`src/rtl/if_id_fetch_queue_if.sv`:
```
// if_id_fetch_queue_if: fetch-side push, decode-side head, stage control and status of the IF/ID queue.
interface if_id_fetch_queue_if #(
  parameter int PC_WIDTH    = 8,
  parameter int INSTR_WIDTH = 32,
  parameter int DEPTH       = 4
);
  logic                     in_valid;
  logic [PC_WIDTH-1:0]      in_pc;
  logic [INSTR_WIDTH-1:0]   in_instruction;
  logic                     in_ready;
  logic                     hold_IF_ID;
  logic                     IF_Flush;
  logic                     out_valid;
  logic [PC_WIDTH-1:0]      out_pc;
  logic [INSTR_WIDTH-1:0]   out_instruction;
  logic [$clog2(DEPTH):0]   count;
  logic                     full;
  logic                     empty;
  logic                     overflow;
  modport master (
    output in_valid, in_pc, in_instruction, hold_IF_ID, IF_Flush,
    input  in_ready, out_valid, out_pc, out_instruction, count, full, empty, overflow
  );
  modport slave (
    input  in_valid, in_pc, in_instruction, hold_IF_ID, IF_Flush,
    output in_ready, out_valid, out_pc, out_instruction, count, full, empty, overflow
  );
endinterface

```
`src/rtl/if_id_fetch_queue.sv`:
```
// if_id_fetch_queue: DEPTH-entry FIFO of (PC, instruction) pairs between fetch and decode.
module if_id_fetch_queue #(
  parameter int                     PC_WIDTH    = 8,
  parameter int                     INSTR_WIDTH = 32,
  parameter int                     DEPTH       = 4,
  parameter logic [INSTR_WIDTH-1:0] NOP_INSTR   = 'h5400_0000
) (
  input logic clk,
  input logic rst,
  if_id_fetch_queue_if.slave q
);
  localparam int AW = $clog2(DEPTH);
  logic [PC_WIDTH-1:0]    pc_mem    [DEPTH];
  logic [INSTR_WIDTH-1:0] instr_mem [DEPTH];
  logic [AW-1:0]          rd_ptr, wr_ptr;
  logic [AW:0]            cnt;
  logic                   ovf, full, empty, push, pop;
  assign full  = cnt == (AW+1)'(DEPTH);
  assign empty = cnt == '0;
  assign push  = q.in_valid && !full;
  assign pop   = !empty && !q.hold_IF_ID;
  always_ff @(posedge clk or negedge rst) begin
    if (!rst) begin
      rd_ptr <= '0;
      wr_ptr <= '0;
      cnt    <= '0;
      ovf    <= 1'b0;
    end else begin
      if (q.in_valid && full && !q.IF_Flush) ovf <= 1'b1;
      if (q.IF_Flush) begin
        rd_ptr <= '0;
        wr_ptr <= '0;
        cnt    <= '0;
      end else begin
        if (push) wr_ptr <= wr_ptr + 1'b1;
        if (pop) rd_ptr <= rd_ptr + 1'b1;
        cnt <= cnt + {{AW{1'b0}}, push} - {{AW{1'b0}}, pop};
      end
    end
  end
  // Storage is deliberately left unreset; empty gating hides stale entries.
  always_ff @(posedge clk) begin
    if (push && !q.IF_Flush) begin
      pc_mem[wr_ptr]    <= q.in_pc;
      instr_mem[wr_ptr] <= q.in_instruction;
    end
  end
  assign q.in_ready        = !full;
  assign q.out_valid       = !empty;
  assign q.out_pc          = empty ? '0 : pc_mem[rd_ptr];
  assign q.out_instruction = empty ? NOP_INSTR : instr_mem[rd_ptr];
  assign q.count           = cnt;
  assign q.full            = full;
  assign q.empty           = empty;
  assign q.overflow        = ovf;
endmodule

```
`src/flat_wrapper.sv`:
```
// flat-port wrapper written by rule: the top's interface ports become plain ports
module if_id_fetch_queue_flat 
#(
  parameter int                     PC_WIDTH    = 8,
  parameter int                     INSTR_WIDTH = 32,
  parameter int                     DEPTH       = 4,
  parameter logic [INSTR_WIDTH-1:0] NOP_INSTR   = 'h5400_0000
)
  (clk, rst, q_in_valid, q_in_pc, q_in_instruction, q_hold_IF_ID, q_IF_Flush, q_in_ready, q_out_valid, q_out_pc, q_out_instruction, q_count, q_full, q_empty, q_overflow);
  if_id_fetch_queue_if #(.PC_WIDTH(PC_WIDTH), .INSTR_WIDTH(INSTR_WIDTH), .DEPTH(DEPTH)) q_i ();
  input logic clk;
  input logic rst;
  input wire logic [$bits(q_i.in_valid)-1:0] q_in_valid;
  input wire logic [$bits(q_i.in_pc)-1:0] q_in_pc;
  input wire logic [$bits(q_i.in_instruction)-1:0] q_in_instruction;
  input wire logic [$bits(q_i.hold_IF_ID)-1:0] q_hold_IF_ID;
  input wire logic [$bits(q_i.IF_Flush)-1:0] q_IF_Flush;
  output wire logic [$bits(q_i.in_ready)-1:0] q_in_ready;
  output wire logic [$bits(q_i.out_valid)-1:0] q_out_valid;
  output wire logic [$bits(q_i.out_pc)-1:0] q_out_pc;
  output wire logic [$bits(q_i.out_instruction)-1:0] q_out_instruction;
  output wire logic [$bits(q_i.count)-1:0] q_count;
  output wire logic [$bits(q_i.full)-1:0] q_full;
  output wire logic [$bits(q_i.empty)-1:0] q_empty;
  output wire logic [$bits(q_i.overflow)-1:0] q_overflow;
  assign q_i.in_valid = q_in_valid;
  assign q_i.in_pc = q_in_pc;
  assign q_i.in_instruction = q_in_instruction;
  assign q_i.hold_IF_ID = q_hold_IF_ID;
  assign q_i.IF_Flush = q_IF_Flush;
  assign q_in_ready = q_i.in_ready;
  assign q_out_valid = q_i.out_valid;
  assign q_out_pc = q_i.out_pc;
  assign q_out_instruction = q_i.out_instruction;
  assign q_count = q_i.count;
  assign q_full = q_i.full;
  assign q_empty = q_i.empty;
  assign q_overflow = q_i.overflow;
  if_id_fetch_queue #(.PC_WIDTH(PC_WIDTH), .INSTR_WIDTH(INSTR_WIDTH), .DEPTH(DEPTH), .NOP_INSTR(NOP_INSTR)) u_core (.clk(clk), .rst(rst), .q(q_i));
endmodule
```
`config.mk`:
```
export PLATFORM = asap7
export DESIGN_NAME = if_id_fetch_queue_flat
export DESIGN_NICKNAME = d
export VERILOG_FILES = /design/src/rtl/if_id_fetch_queue_if.sv /design/src/rtl/if_id_fetch_queue.sv /design/src/flat_wrapper.sv
export SDC_FILE = /design/constraint.sdc
export NUM_CORES = 1
export LEC_CHECK = 0
export BUFFER_PORTS_ARGS = -buffer_cell BUFx2_ASAP7_75t_R
export CORE_MARGIN = 1.5
export CORE_UTILIZATION = 60
export CORNER = TC
export DETAILED_ROUTE_END_ITERATION = 16
export GPL_ROUTABILITY_DRIVEN = 0
export GPL_TIMING_DRIVEN = 1
export MAX_ROUTING_LAYER = M5
export PLACE_DENSITY_LB_ADDON = 0.12
export SKIP_LAST_GASP = 1
export SYNTH_ARGS = -nofsm -noshare
export SYNTH_HDL_FRONTEND = slang
export SYNTH_SLANG_ARGS = --single-unit
```
`constraint.sdc`:
```
# times in ps, capacitances in fF
create_clock -name clk -period 800 [get_ports clk]
set_input_delay 80 -clock clk [delete_from_list [all_inputs] [get_ports clk]]
set_output_delay 80 -clock clk [all_outputs]
set_load 0.5 [all_outputs]
```
`asap7_excerpts/config.mk`:
```
# From asap7/config.mk (excerpt)
# The design's config.mk overrides what is set with ?=.
export DONT_USE_CELLS          = *x1p*_ASAP7* *xp*_ASAP7*
export DONT_USE_CELLS          += SDF* ICG*
export MIN_ROUTING_LAYER       ?= M2
export MIN_CLK_ROUTING_LAYER   ?= M4
export MAX_ROUTING_LAYER       ?= M7
```
`asap7_excerpts/tech.lef`:
```
# From asap7/lef/asap7_tech_1x_201209.lef (excerpt)
LAYER M2
  TYPE ROUTING ;
  DIRECTION HORIZONTAL ;
  WIDTH 0.018 ;
  PITCH 0.045 0.036 ;
END M2
LAYER M3
  TYPE ROUTING ;
  DIRECTION VERTICAL ;
  PITCH 0.036 ;
  WIDTH 0.018 ;
END M3
LAYER M4
  TYPE ROUTING ;
  DIRECTION HORIZONTAL ;
  PITCH 0.048 ;
  WIDTH 0.024 ;
END M4
LAYER M5
  TYPE ROUTING ;
  DIRECTION VERTICAL ;
  PITCH 0.048 ;
  WIDTH 0.024 ;
END M5
LAYER M6
  TYPE ROUTING ;
  DIRECTION HORIZONTAL ;
  PITCH 0.064 ;
  WIDTH 0.032 ;
END M6
LAYER M7
  TYPE ROUTING ;
  DIRECTION VERTICAL ;
  PITCH 0.064 ;
  WIDTH 0.032 ;
  TYPE ROUTING ;
  DIRECTION VERTICAL ;
END M7
# From asap7/lef/asap7sc7p5t_28_R_1x_220121a.lef (excerpt)
SITE asap7sc7p5t
  CLASS CORE ;
  SIZE 0.054 BY 0.270 ;
END asap7sc7p5t
```
`asap7_excerpts/setRC.tcl`:
```
# From asap7/setRC.tcl (excerpt)
# kohm/um and fF/um, for estimates until the routed wires are extracted.
set_layer_rc -layer M2 -resistance 4.62311E-02 -capacitance 1.84542E-01
set_layer_rc -layer M3 -resistance 3.63251E-02 -capacitance 1.53955E-01
set_layer_rc -layer M4 -resistance 2.03083E-02 -capacitance 1.89434E-01
set_layer_rc -layer M5 -resistance 1.93005E-02 -capacitance 1.71593E-01
set_layer_rc -layer M6 -resistance 1.18619E-02 -capacitance 1.76146E-01
set_layer_rc -layer M7 -resistance 1.25311E-02 -capacitance 1.47030E-01
set_wire_rc -signal -resistance 3.23151E-02 -capacitance 1.73323E-01
set_wire_rc -clock -resistance 5.13971E-02 -capacitance 1.44549E-01
```
`asap7_excerpts/cells.lib`:
```
/* Excerpt of the cell library that the flow read, with its values unchanged. Cells: for some kinds
   of gate, the type with the most instances after synthesis of the first run. It also covers part
   of the worst setup path after synthesis of the first run. Some of that path's arcs have their
   delay table, in full. Where several tables fit an arc's edges, the slowest sets its delay; tables
   that set no delay on this path are left out. The other tables are samples, cut to their first
   index points. All files have the units and conditions of the first. Everything else is left out.
   */
/* asap7/lib/NLDM/asap7sc7p5t_INVBUF_RVT_TT_nldm_220122.lib.gz */
library (asap7sc7p5t_INVBUF_RVT_TT_nldm_211120) {
  delay_model : table_lookup;
  capacitive_load_unit (1,ff);
  leakage_power_unit : "1pW";
  time_unit : "1ps";
  voltage_unit : "1V";
  nom_temperature : 25;
  nom_voltage : 0.7;
  operating_conditions (PVT_0P7V_25C) {
    process : 1;
    temperature : 25;
    voltage : 0.7;
  }
  lu_table_template (delay_template_7x7_x1) {
    variable_1 : input_net_transition;
    variable_2 : total_output_net_capacitance;
  }
  cell (INVx1_ASAP7_75t_R) {
    area : 0.04374;
    leakage_power () {
      value : 51.1588;
    }
    pin (Y) {
      direction : output;
      function : "!A";
      max_capacitance : 46.08;
    }
    pin (A) {
      direction : input;
      capacitance : 0.619928;
    }
  }
  cell (INVx3_ASAP7_75t_R) {
    area : 0.0729;
    pin (Y) {
      direction : output;
      function : "!A";
      max_capacitance : 92.16;
      timing () {
        related_pin : "A";
        timing_sense : negative_unate;
        timing_type : combinational;
        cell_fall (delay_template_7x7_x1) {
          index_1 ("5, 10, 20, 40, 80, 160, 320");
          index_2 ("1.44, 2.88, 5.76, 11.52, 23.04, 46.08, 92.16");
          values ( \
            "5.02483, 6.60537, 9.76791, 16.0529, 28.5313, 53.49, 103.442", \
            "6.43062, 8.34563, 11.4836, 17.7814, 30.2874, 55.1746, 105.261", \
            "8.38607, 10.9878, 14.9703, 21.4408, 33.7908, 58.6813, 108.671", \
            "10.9016, 14.5221, 19.9901, 28.1584, 40.9919, 65.9456, 115.663", \
            "14.0775, 19.1248, 26.7309, 38.0251, 54.6368, 79.9239, 129.536", \
            "18.0532, 24.9279, 35.4328, 51.2369, 74.2073, 107.778, 158.647", \
            "22.4354, 31.8208, 46.311, 68.1924, 99.9926, 145.174, 213.178" \
          );
        }
      }
    }
    pin (A) {
      direction : input;
      capacitance : 1.76686;
    }
  }
}
/* asap7/lib/NLDM/asap7sc7p5t_OA_RVT_TT_nldm_211120.lib.gz */
library (asap7sc7p5t_OA_RVT_TT_nldm_211120) {
  cell (OA211x2_ASAP7_75t_R) {
    area : 0.11664;
    leakage_power () {
      value : 158.446;
    }
    pin (Y) {
      direction : output;
      function : "(A1 * B * C) + (A2 * B * C)";
      max_capacitance : 92.16;
    }
    pin (A1) {
      direction : input;
      capacitance : 0.488092;
    }
    pin (A2) {
      direction : input;
      capacitance : 0.516908;
    }
    pin (B) {
      direction : input;
      capacitance : 0.393812;
    }
    pin (C) {
      direction : input;
      capacitance : 0.404454;
    }
  }
}
/* asap7/lib/NLDM/asap7sc7p5t_SEQ_RVT_TT_nldm_220123.lib */
library (asap7sc7p5t_SEQ_RVT_TT_nldm_220123) {
  lu_table_template (delay_template_7x7) {
    variable_1 : input_net_transition;
    variable_2 : total_output_net_capacitance;
  }
  power_lut_template (passive_power_template_7x1) {
    variable_1 : input_transition_time;
  }
  cell (DFFASRHQNx1_ASAP7_75t_R) {
    area : 0.37908;
    pin (QN) {
      direction : output;
      function : "IQN";
      max_capacitance : 46.08;
      timing () {
        related_pin : "CLK";
        timing_sense : non_unate;
        timing_type : rising_edge;
        cell_fall (delay_template_7x7) {
          index_1 ("5, 10, 20, 40, 80, 160, 320");
          index_2 ("0.72, 1.44, 2.88, 5.76, 11.52, 23.04, 46.08");
          values ( \
            "52.3163, 58.133, 67.2161, 80.6453, 102.26, 141.037, 216.121", \
            "54.0278, 59.8579, 68.9454, 82.3745, 103.994, 142.767, 217.848", \
            "57.3852, 63.2169, 72.3062, 85.7377, 107.359, 146.133, 221.215", \
            "63.0432, 68.8819, 77.9739, 91.4094, 113.046, 151.79, 226.828", \
            "71.2421, 77.1001, 86.1947, 99.6339, 121.274, 160.028, 235.072", \
            "82.509, 88.3227, 97.4044, 110.844, 132.466, 171.227, 246.26", \
            "97.6352, 103.419, 112.47, 125.896, 147.549, 186.348, 261.403" \
          );
        }
      }
    }
    pin (CLK) {
      direction : input;
      capacitance : 0.462899;
    }
    pin (D) {
      direction : input;
      capacitance : 0.561679;
    }
    pin (RESETN) {
      direction : input;
      capacitance : 0.73979;
    }
    pin (SETN) {
      direction : input;
      capacitance : 1.07945;
    }
    ff (IQN,IQNN) {
      clear : "!SETN";
      clocked_on : "CLK";
      next_state : "!D";
      preset : "!RESETN";
    }
  }
  cell (DFFHQNx1_ASAP7_75t_R) {
    area : 0.2916;
    leakage_power () {
      value : 229.737;
    }
    pin (QN) {
      direction : output;
      function : "IQN";
      max_capacitance : 46.08;
    }
    pin (CLK) {
      direction : input;
      capacitance : 0.474736;
      internal_power () {
        when : "(!D * !QN)";
        fall_power (passive_power_template_7x1) {
          index_1 ("5, 10");
          values ( \
            "0.573837, 0.570405" \
          );
        }
      }
    }
    pin (D) {
      direction : input;
      capacitance : 0.558822;
    }
    ff (IQN,IQNN) {
      clocked_on : "CLK";
      next_state : "!D";
    }
  }
}
/* asap7/lib/NLDM/asap7sc7p5t_SIMPLE_RVT_TT_nldm_211120.lib.gz */
library (asap7sc7p5t_SIMPLE_RVT_TT_nldm_211120) {
  lu_table_template (delay_template_7x7_x1) {
    variable_1 : input_net_transition;
    variable_2 : total_output_net_capacitance;
  }
  cell (AND3x1_ASAP7_75t_R) {
    area : 0.08748;
    leakage_power () {
      value : 100.76;
    }
    pin (Y) {
      direction : output;
      function : "(A * B * C)";
      max_capacitance : 46.08;
    }
    pin (A) {
      direction : input;
      capacitance : 0.589755;
    }
    pin (B) {
      direction : input;
      capacitance : 0.553015;
    }
    pin (C) {
      direction : input;
      capacitance : 0.55229;
    }
  }
  cell (FAx1_ASAP7_75t_R) {
    area : 0.20412;
    pin (CON) {
      direction : output;
      function : "(!A * !B) + (!A * !CI) + (!B * !CI)";
      max_capacitance : 46.08;
      timing () {
        related_pin : "B";
        timing_sense : negative_unate;
        timing_type : combinational;
        when : "(!A * CI)";
        cell_rise (delay_template_7x7_x1) {
          index_1 ("5, 10, 20, 40, 80, 160, 320");
          index_2 ("0.72, 1.44, 2.88, 5.76, 11.52, 23.04, 46.08");
          values ( \
            "20.7294, 26.5292, 37.8687, 60.2859, 104.902, 193.974, 371.953", \
            "22.0323, 27.8644, 39.2851, 61.7625, 106.419, 195.523, 373.518", \
            "25.1712, 31.0582, 42.4856, 65.0766, 109.92, 198.8, 376.758", \
            "31.3969, 37.3889, 48.8179, 71.462, 115.987, 204.983, 383.017", \
            "40.8673, 48.7859, 62.1696, 84.9943, 129.449, 218.753, 396.811", \
            "53.9354, 64.2032, 82.0379, 110.416, 156.685, 245.6, 424.186", \
            "71.8345, 85.1595, 108.977, 146.849, 206.758, 299.772, 477.498" \
          );
        }
      }
    }
    pin (SN) {
      direction : output;
      function : "(A * B * !CI) + (A * !B * CI) + (!A * B * CI) + (!A * !B * !CI)";
      max_capacitance : 46.08;
    }
    pin (A) {
      direction : input;
      capacitance : 1.82696;
    }
    pin (B) {
      direction : input;
      capacitance : 1.99671;
    }
    pin (CI) {
      direction : input;
      capacitance : 1.49446;
    }
  }
  cell (NAND2x1_ASAP7_75t_R) {
    area : 0.08748;
    leakage_power () {
      value : 91.2355;
    }
    pin (Y) {
      direction : output;
      function : "(!A) + (!B)";
      max_capacitance : 46.08;
    }
    pin (A) {
      direction : input;
      capacitance : 0.990183;
    }
    pin (B) {
      direction : input;
      capacitance : 0.990331;
    }
  }
}
```
==> Yosys cells after proc, flatten, opt, wreduce, memory -nomap -nowiden <==
Memories as Yosys holds them, arrays and structs flattened.
Index checks and enable logic that the tools add are counted.
{ "word_totals": {"regBits": 8, "latch_bits": 0, "mem_bits_rw": 160, "mem_bits_ro": 0, "input_bits": 45, "memories": 2} }
{ "classes": {"addsub": 4, "multipliers": 0, "n_div": 0, "n_lt_le_gt_ge": 0, "n_eq_ne": 1, "shifts": 0, "n_mux": 9, "bitwise": 0, "reduce_logical": 12} }
{ "mem_list": {"columns": ["memory", "depth", "width", "read_ports", "rd_ports_with_merged_regs", "wr", "line", "text"], "rows": [
  ["u_core.instr_mem", 4, 32, 1, 0, 1, "if_id_fetch_queue.sv:14", "logic [INSTR_WIDTH-1:0] instr_mem [DEPTH];"],
  ["u_core.pc_mem", 4, 8, 1, 0, 1, "if_id_fetch_queue.sv:13", "logic [PC_WIDTH-1:0] pc_mem [DEPTH];"]
]} }
{ "op_table": {"columns": ["cell", "count"], "rows": [
  ["2-to-1 mux 32 bit", 1],
  ["2-to-1 mux 2 bit", 4],
  ["2-to-1 mux 8 bit", 1],
  ["logical AND 1 bit", 5],
  ["adder 2 x 1 -> 2 bit, second input constant", 2],
  ["logical NOT 1 bit", 4],
  ["nonzero test 2 bit", 2],
  ["adder 3 x 1 -> 3 bit", 1],
  ["equality test 3 bit, second input constant", 1],
  ["logical NOT 3 bit", 1],
  ["2-to-1 mux 3 bit", 1],
  ["subtractor 3 x 1 -> 3 bit", 1],
  ["2-to-1 mux 1 bit", 2]
]} }

==> Depth between registers and ports, before layout <==
Gate-level depths: netlist of the first run.
{ "logic_depth": {"ltp_word": 6, "ltp_mapped": 9} }

==> Least setup slack after synthesis of the first run <==
No wires, ideal clock.
{ "synth_path": {"kind": "register to register", "startpoint": "register u_core.cnt[1] (netlist: u_core.q.count[1])", "endpoint": "register u_core.cnt[2] (netlist: u_core.q.count[2])", "setup_ps": 18.7, "arrival_time_ps": 306.2, "required_ps": 781.3, "setup_slack_ps": 475.1, "stages_incl_launch_ff": 9, "n_path_buf": 0, "period_less_slack_ps": 324.9, "cell_sequence": "DFFASRHQNx1 NAND2x2 OR2x6 INVx3 OR3x1 FAx1 XNOR2x2 XNOR2x2 AND2x2"} }
{ "synth_lines": {"columns": ["item", "line", "text"], "rows": [
  ["start: declaration", "if_id_fetch_queue.sv:16", "logic [AW:0] cnt;"],
  ["start signal: assignment", "if_id_fetch_queue.sv:37", "cnt <= cnt + {{AW{1'b0}}, push} - {{AW{1'b0}}, pop};"],
  ["logical NOT 3 bit", "if_id_fetch_queue.sv:19", "assign empty = cnt == '0;"],
  ["named net q_empty", "flat_wrapper.sv:24", "output wire logic [$bits(q_i.empty)-1:0] q_empty;"],
  ["logical NOT 1 bit", "if_id_fetch_queue.sv:21", "assign pop = !empty && !q.hold_IF_ID;"],
  ["logical AND 1 bit", "if_id_fetch_queue.sv:21", null],
  ["subtractor 3 x 1 -> 3 bit", "if_id_fetch_queue.sv:37", null],
  ["2-to-1 mux 3 bit", "if_id_fetch_queue.sv:30", "if (q.IF_Flush) begin"]
]} }
The timed path passes the listed nets, and every way through them passes these cells.
A chain may end at the register's enable or synchronous reset.

==> Worst setup path after layout of the first run <==
{ "layout_path": {"startpoint": "register u_core.rd_ptr[0]", "endpoint": "output q_out_instruction[17]"} }
{ "layout_via": {"elab_chain_cells": 2} }
{ "layout_rtl": {"columns": ["item", "line", "text"], "rows": [
  ["start: declaration", "if_id_fetch_queue.sv:15", "logic [AW-1:0] rd_ptr, wr_ptr;"],
  ["start signal: assignment", "if_id_fetch_queue.sv:36", "if (pop) rd_ptr <= rd_ptr + 1'b1;"],
  ["memory (4 x 32 bit)", null, null],
  ["2-to-1 mux 32 bit", "if_id_fetch_queue.sv:51", "assign q.out_instruction = empty ? NOP_INSTR : instr_mem[rd_ptr];"],
  ["end: declaration", "flat_wrapper.sv:21", "output wire logic [$bits(q_i.out_instruction)-1:0] q_out_instruction;"]
]} }
Every way passes these cells.

==> The excerpt's cells in the synthesized netlist of the first run <==
{ "synth_cells_by_type": {"columns": ["cell_type", "count", "total_area_um2"], "rows": [
  ["INVx1", 167, 7.305],
  ["DFFHQNx1", 160, 46.656],
  ["AND3x1", 84, 7.348],
  ["OA211x2", 82, 9.564],
  ["NAND2x1", 81, 7.086],
  ["DFFASRHQNx1", 8, 3.033],
  ["INVx3", 3, 0.219],
  ["FAx1", 1, 0.204],
  ["types not in the excerpt (17)", 396, 37.296],
  ["all cells", 982, 118.710]
]} }

==> Slew, load and delay along the worst setup path after synthesis of the first run <==
No wires, ideal clock.
{ "synth_path_start": {"kind": "register to register", "launch_clock_arrival_ps": 0.0} }
{ "synth_path_arcs": {"columns": ["cell_type", "pins", "edges", "input_transition_ps", "fanout", "load_cap_fF", "arc_delay_ps", "t_out_ps"], "rows": [
  ["DFFASRHQNx1", "CLK -> QN", "rise -> fall", 0.0, 5, 6.15, 80.4, 80.4],
  ["NAND2x2", "A -> Y", "fall -> rise", 58.8, 6, 4.57, 34.3, 114.7],
  ["OR2x6", "B -> Y", "rise -> rise", 37.8, 3, 2.93, 31.0, 145.7],
  ["INVx3", "A -> Y", "rise -> fall", 11.2, 7, 4.33, 10.3, 156.0],
  ["OR3x1", "C -> Y", "fall -> fall", 12.3, 1, 2.00, 35.4, 191.4],
  ["FAx1", "B -> CON", "fall -> rise", 20.6, 1, 0.94, 27.2, 218.6],
  ["XNOR2x2", "B -> Y", "rise -> fall", 44.9, 1, 0.84, 41.3, 259.9],
  ["XNOR2x2", "B -> Y", "fall -> rise", 10.9, 1, 0.53, 27.9, 287.8],
  ["AND2x2", "B -> Y", "rise -> rise", 8.7, 1, 0.56, 18.4, 306.2]
]} }
{ "synth_path_end": {"arrival_time_ps": 306.2, "required_ps": 781.3, "setup_slack_ps": 475.1} }

==> impl_metrics.toml, run 1 <==
[clock_network]
cts_resized = 0
clk_latency_ps = 85
path_clk_slew_ps = 16
root_buffer = "BUFx4"
cts_max_level = 4
cts_buffers = 17
clock_sinks = 168
cts_tree = "done"
clockBufferDepth = 2

[logic_synthesis]
synth_cells = 982
avgSynthCellArea_sq_um = 0.121
ys_types = 25
synth-seq-area-share_pct = 41.9
yosys_warnings = 1
synth_area_sq_um = 119
ys_seq_elements = 168

[sta]
clock_skew_ps = 5.44
period_minus_slack_ps = 445
max_slew.worst_pin.slew_ps = 212
fin_crit_sh_pct = 55.7
rsz0062_at_grt = "false"
maxSlewViolCount = 0
maxSlewHeadroom_pct = 33.9
setup_viol = 0
setup_tns_ps = 0
setup_slack_ps = 355
fmax_mhz = 2250
finalHoldViolCount = 0

[route]
antenna_left = 0
route.m3.wl_mm = 1.11
wl_per_cell_um = 2.05
drt-total-wl_mm = 2.35
vias = 8297
drc_errors = 0
dr.pass1.iters = 4
drtIter0Drc = 238
dr_wl_m4_um = 225
avgViaCountPerCell = 7.25
wl_m2_um = 953

[floorplan]
die_w_um = 17.1
io_pins = 93
core_sq_um = 193
die_y_um = 17.1
start_util_pct = 61.4
design.die.area_sq_um = 291
rows = 51

[pwr]
power_leakage_nw = 109
switching_share_pct = 30.0
switching_power_mw = 0.384
pwr-share-seq_pct = 43.1
p_per_area_mw_per_mm2 = 9960
p_total_mw = 1.28
vdd_ir_drop_max_v = 0.00263
p_int_mw = 0.896
p_comb_share_pct = 38.3
p_clk_share_pct = 18.7

[critical_path]
crit_arrival_ps = 365
worstRegToRegCells = 5
r2r_start = "u_core.q.count[1]"
worstPathRequired_ps = 720
critical_path.max_fanout = 102
regToRegSetupSlack_ps = 395
crit_type = "register to output port"
crit_path_end_kind = "output port"
regToRegEndpoint = "u_core.instr_mem[3][12]"
crit_path_start_kind = "register"

[placement]
io_buffers = 92
dpl_worst_slack_ps = 397
hpwl_mm = 1.37

[final_layout]
nNetsFinal = 1077
layout-drive-gt1-share_pct = 34.7
areaGrowthSynthToFinish_pct = 8.28
n_fill_cell = 1101
diodes = 0

[job]
max_cap_viol_count = 0

[status]
outcome = "finished clean"

[grt]
grt_pass1_wl_mm = 3.72
grt_pass1_vias = 7580
grtUsageTotal_pct = 12.9
grt_max_degree = 103
grt-ovfl-total = 0

[min_path]
hold_path_class = "input port to asynchronous set/reset pin"
critical path, stage by stage (launching register included):
cell	delay, ps
DFFASRHQNx1	65
BUFx6f	52
NAND2x1	41
OA211x2	33
OA21x2	22
BUFx2	17
placed cells by master (no fill, tap or decap), drive strengths merged, types with 3 or more instances in the layout:
master     Yosys  final
OA211         82     82
TIEHI          1      8
NAND2         84     84
INV          170    177
OA21          81     81
AND2           6      6
BUF           80    127
DFFASRHQN      8      8
OAI21          3      3
AND3          84     84
XNOR2          3      3
DFFHQN       160    160
NOR2          46     46
OR3           48     48
AO21         122    122
cells in the mapped netlist:
master | instances | area (sq um)
AO21x2 | 50 | 5.10
OA211x2 | 82 | 9.56
FAx1 | 1 | 0.204
AND3x1 | 84 | 7.35
OR2x6 | 1 | 0.175
DFFASRHQNx1 | 8 | 3.03
NOR2x1 | 46 | 4.02
XNOR2x2 | 2 | 0.321
TIEHIx1 | 1 | 0.0437
OA21x2 | 81 | 8.27
NAND2x2 | 3 | 0.437
DFFHQNx1 | 160 | 46.7
INVx3 | 3 | 0.219
BUFx3 | 16 | 1.40
BUFx2 | 51 | 3.72
OR3x1 | 48 | 4.20
XNOR2x1 | 1 | 0.175
AND2x2 | 6 | 0.525
AOI221x1 | 1 | 0.204
AO21x1 | 72 | 6.30
BUFx6f | 13 | 1.90
NAND2x1 | 81 | 7.09
NOR3x1 | 1 | 0.160
OAI21x1 | 3 | 0.350
INVx1 | 167 | 7.30
what timing repair did:
| action | in CTS | in global routing |
|---|---|---|
| hold endpoints to repair | 8 | 0 |
| setup buffers | 0 | 0 |
| hold buffers | 1 | 0 |
sequential cells by signal, summed over array words and instances, names as in the netlist:
register	count
u_core.q.count	3
u_core.rd_ptr	2
u_core.pc_mem	32
u_core.wr_ptr	2
u_core.instr_mem	128
u_core.q.overflow	1
final cells by class:
cell class                      count  area (sq um)  share of cell area (%)
Clock buffer                       24          5.28                    4.11
Clock inverter                      7         0.569                   0.442
Inverter                          170          7.52                    5.85
Multi-Input combinational cell    563          54.4                    42.4
Sequential cell                   168          49.7                    38.7
Tap cell                          102          2.97                    2.31
Tie cell                            8         0.350                   0.272
Timing Repair Buffer              103          7.71                    6.00
logic make-up after synthesis:
family,count (synthesis),synth area share [%]
compound gates,289,25.1
xor+xnor,3,0.418
fa+ha+maj,1,0.172
buf+inv,250,12.2
flops,168,41.9
other cells,1,0.0368
simple gates,270,20.2
through the flow:
stage	instance area (sq um)	hold slack, ps	instances	utilization (%)
floorplan	119	58.8	989	-
global placement	123	65.4	1113	63.4
detailed placement	123	66.4	1113	63.4
CTS	129	5.00	1145	66.5
global route	129	2.02	1145	66.5
finish	129	6.31	1145	66.5
metal layers:
layer  track usage, %  vias up  part of all wire, %
M7                  -        -                    0
M6                  -        0                    0
M5               2.13        0                  2.5
M4               2.75       61                  9.6
M3               19.5      474                   47
M2               23.8     4464                   41
M1                  -     3298                    -
worst max-delay path by stage:
| stage | slack [ps] | cells after the start | endpoint | from |
|---|---|---|---|---|
| after detailed placement | 397 | 4 | u_core.instr_mem[1][5] | q_in_valid |
| after floorplan | 475 | 8 | u_core.q.count[2] | u_core.q.count[1] |
| after global routing | 354 | 5 | q_out_instruction[15] | u_core.rd_ptr[0] |
| final | 355 | 5 | q_out_instruction[17] | u_core.rd_ptr[0] |
| after CTS | 370 | 5 | q_out_instruction[26] | u_core.q.count[1] |
| after global placement | 400 | 4 | u_core.instr_mem[1][24] | q_in_valid |
power by group through the flow:
stage | Sequential (mW) | Clock, mW | Combinational, mW
floorplan | 0.553 | 0 | 0.417
global placement | 0.560 | 0 | 0.486
detailed placement | 0.561 | 0 | 0.489
CTS | 0.552 | 0.240 | 0.492
global route | 0.558 | 0.247 | 0.519
finish | 0.551 | 0.239 | 0.490
No activity file was read; power rests on OpenSTA's default activity.
==> run 2: changes to the inputs <==
==> constraint.sdc (replaced) <==
# times in ps, capacitances in fF
create_clock -name clk -period 450 [get_ports clk]
set_input_delay 45 -clock clk [delete_from_list [all_inputs] [get_ports clk]]
set_output_delay 45 -clock clk [all_outputs]
set_load 0.5 [all_outputs]
==> run 2 against run 1 <==
Compared with the run above: die area is the same; via count is 2.4% higher; first-iteration DRC count is 14% lower; clock power rose by 65%; sequential share of layout area decreased by 1.4 points; highest routed layer unchanged; combinational power increased by 80%; largest power group unchanged; utilization up 2.6 points; routed wire length fell by 0.34%; final cell count up 6.3%.
==> impl_metrics.toml, run 2 (synthesis results as in run 1) <==
[status]
outcome = "finished clean"

[grt]
grt_pass1_wl_mm = 3.71
use_m3_pct = 18.6
grtUsagem2_pct = 24.3
grt-ovfl-total = 0
grtUsageTotal_pct = 12.8
grt_pass1_vias = 7675
m4_usage_pct = 2.95
grt_max_degree = 119
busiest_layer = "M2"

[sta]
maxSlewViolCount = 0
max_slew.worst_pin.slew_ps = 234
rsz0062_at_grt = "false"
maxSlewHeadroom_pct = 26.7
clock_skew_ps = 5.37
period_minus_slack_ps = 417
fmax_mhz = 2400
setup_slack_ps = 32.8
setup_tns_ps = 0
finalHoldViolCount = 0
fin_crit_sh_pct = 92.7
setup_viol = 0

[critical_path]
crit_arrival_ps = 372
cp_num_buf_inv = 2
crit_type = "register to output port"
critical_path.max_fanout = 118
crit_path_start_kind = "register"
path_cells = "BUFx6f, NAND2x1, OA211x2, OA21x2, BUFx2"
worstPathRequired_ps = 405
cpPeakStageDelay_ps = 65
cp_top_family = "buffers and inverters"
crit_path_end_kind = "output port"
crit_slowest_cell = "DFFASRHQNx1"

[placement]
dp_cells = 1120
dpl_worst_slack_ps = 77.3
hpwl_mm = 1.38
io_buffers = 92

[clock_network]
clk_latency_ps = 85
cts_tree = "done"
clockBufferDepth = 2
clock_sinks = 168
cts_resized = 0
cts_setup_buffers = 0
cts_max_level = 4
path_clk_slew_ps = 16
root_buffer = "BUFx4"
cts_buffers = 17

[route]
antenna_left = 0
dr.pass1.iters = 3
drc_errors = 0
vias = 8497
drt-total-wl_mm = 2.34
drtIter0Drc = 205
wl_per_cell_um = 1.92
avgViaCountPerCell = 6.98

[floorplan]
core_sq_um = 193
rows = 51
start_util_pct = 61.4
io_pins = 93
die_w_um = 17.1
design.die.area_sq_um = 291
die_y_um = 17.1

[final_layout]
diodes = 0
n_fill_cell = 1094
instances_no_fill = 1217
most-common-layout-cells = "167 x INVx1, 162 x BUFx2, 160 x DFFHQNx1, 84 x AND3x1, 82 x OA211x2"
top_register = "u_core.instr_mem"
nNetsFinal = 1150
largest_reg_flops = 128
layout-drive-gt1-share_pct = 38.9
areaGrowthSynthToFinish_pct = 12.5
final_core_util_pct = 69.1
final_common_cell = "INVx1"

[pwr]
vdd_ir_drop_max_v = 0.00492
p_per_area_mw_per_mm2 = 16900
power_leakage_nw = 114

[min_path]
hold_path_class = "input port to register"

[job]
max_cap_viol_count = 0
[run 2: changes by cell type in the layout (fill, tap and decap cells not counted)]
cell    before  now
BUFx6f       1    2
BUFx3        9   15
INVx5        2    1
BUFx10      18   17
INVx3        8    6
BUFx4f       1    3
BUFx2       94  162
BUFx24       3    2
[run 2: worst paths after layout]
path	from	endpoint	slack (ps)	cells past startpoint
min in group asynchronous	rst	u_core.q.count[0]	18	5
max	u_core.rd_ptr[0]	q_out_instruction[7]	33	5
min	q_in_instruction[1]	u_core.instr_mem[3][1]	4	3
min reg2reg	u_core.instr_mem[1][29]	u_core.instr_mem[1][29]	67	2
max reg2reg	u_core.q.count[1]	u_core.q.count[2]	73	8
max in group asynchronous	rst	u_core.wr_ptr[0]	409	5
[run 2: cell type report]
type | count | area [sq um] | share of cell area (%)
Clock buffer | 26 | 5.02 | 3.76
Clock inverter | 4 | 0.321 | 0.240
Inverter | 170 | 7.52 | 5.64
Multi-Input combinational cell | 563 | 54.4 | 40.8
Sequential cell | 168 | 49.7 | 37.2
Tap cell | 102 | 2.97 | 2.23
Tie cell | 8 | 0.350 | 0.262
Timing Repair Buffer | 176 | 13.2 | 9.88
[run 2: per-stage QoR]
step / hold slack (ps) / power, mW / area, sq um
global placement: 45.6 / 1.86 / 123
finish: 4.18 / 2.26 / 134
CTS: 0.0535 / 2.26 / 132
floorplan: 23.8 / 1.72 / 119
detailed placement: 46.0 / 1.87 / 123
global route: 0.109 / 2.33 / 134
[run 2: what timing repair did]
item,4_1_cts,5_1_grt
hold endpoints to repair,128,23
hold buffers,46,21
setup endpoints to repair,0,0
[run 2: where the power goes]
part | leakage [nW] | switching [mW] | total, mW | internal [mW]
Sequential | 37.7 | 0.135 | 0.980 | 0.845
Clock | 7.74 | 0.163 | 0.394 | 0.231
Combinational | 68.8 | 0.375 | 0.881 | 0.506
[run 2: worst register-to-register path: stages, from the launching register on]
cell         delay [ps]
DFFASRHQNx1          87
NAND2x2              38
OR2x6                51
INVx3                30
OR3x1                40
FAx1                 28
XNOR2x2              42
XNOR2x2              28
AND2x2               19
[run 2: routing by layer]
layer / routed length [um] / vias up
M1: - / 3443
M2: 971 / 4530
M3: 1070 / 451
M4: 228 / 73
M5: 65 / 0
M6: 0 / 0
M7: 0 / -
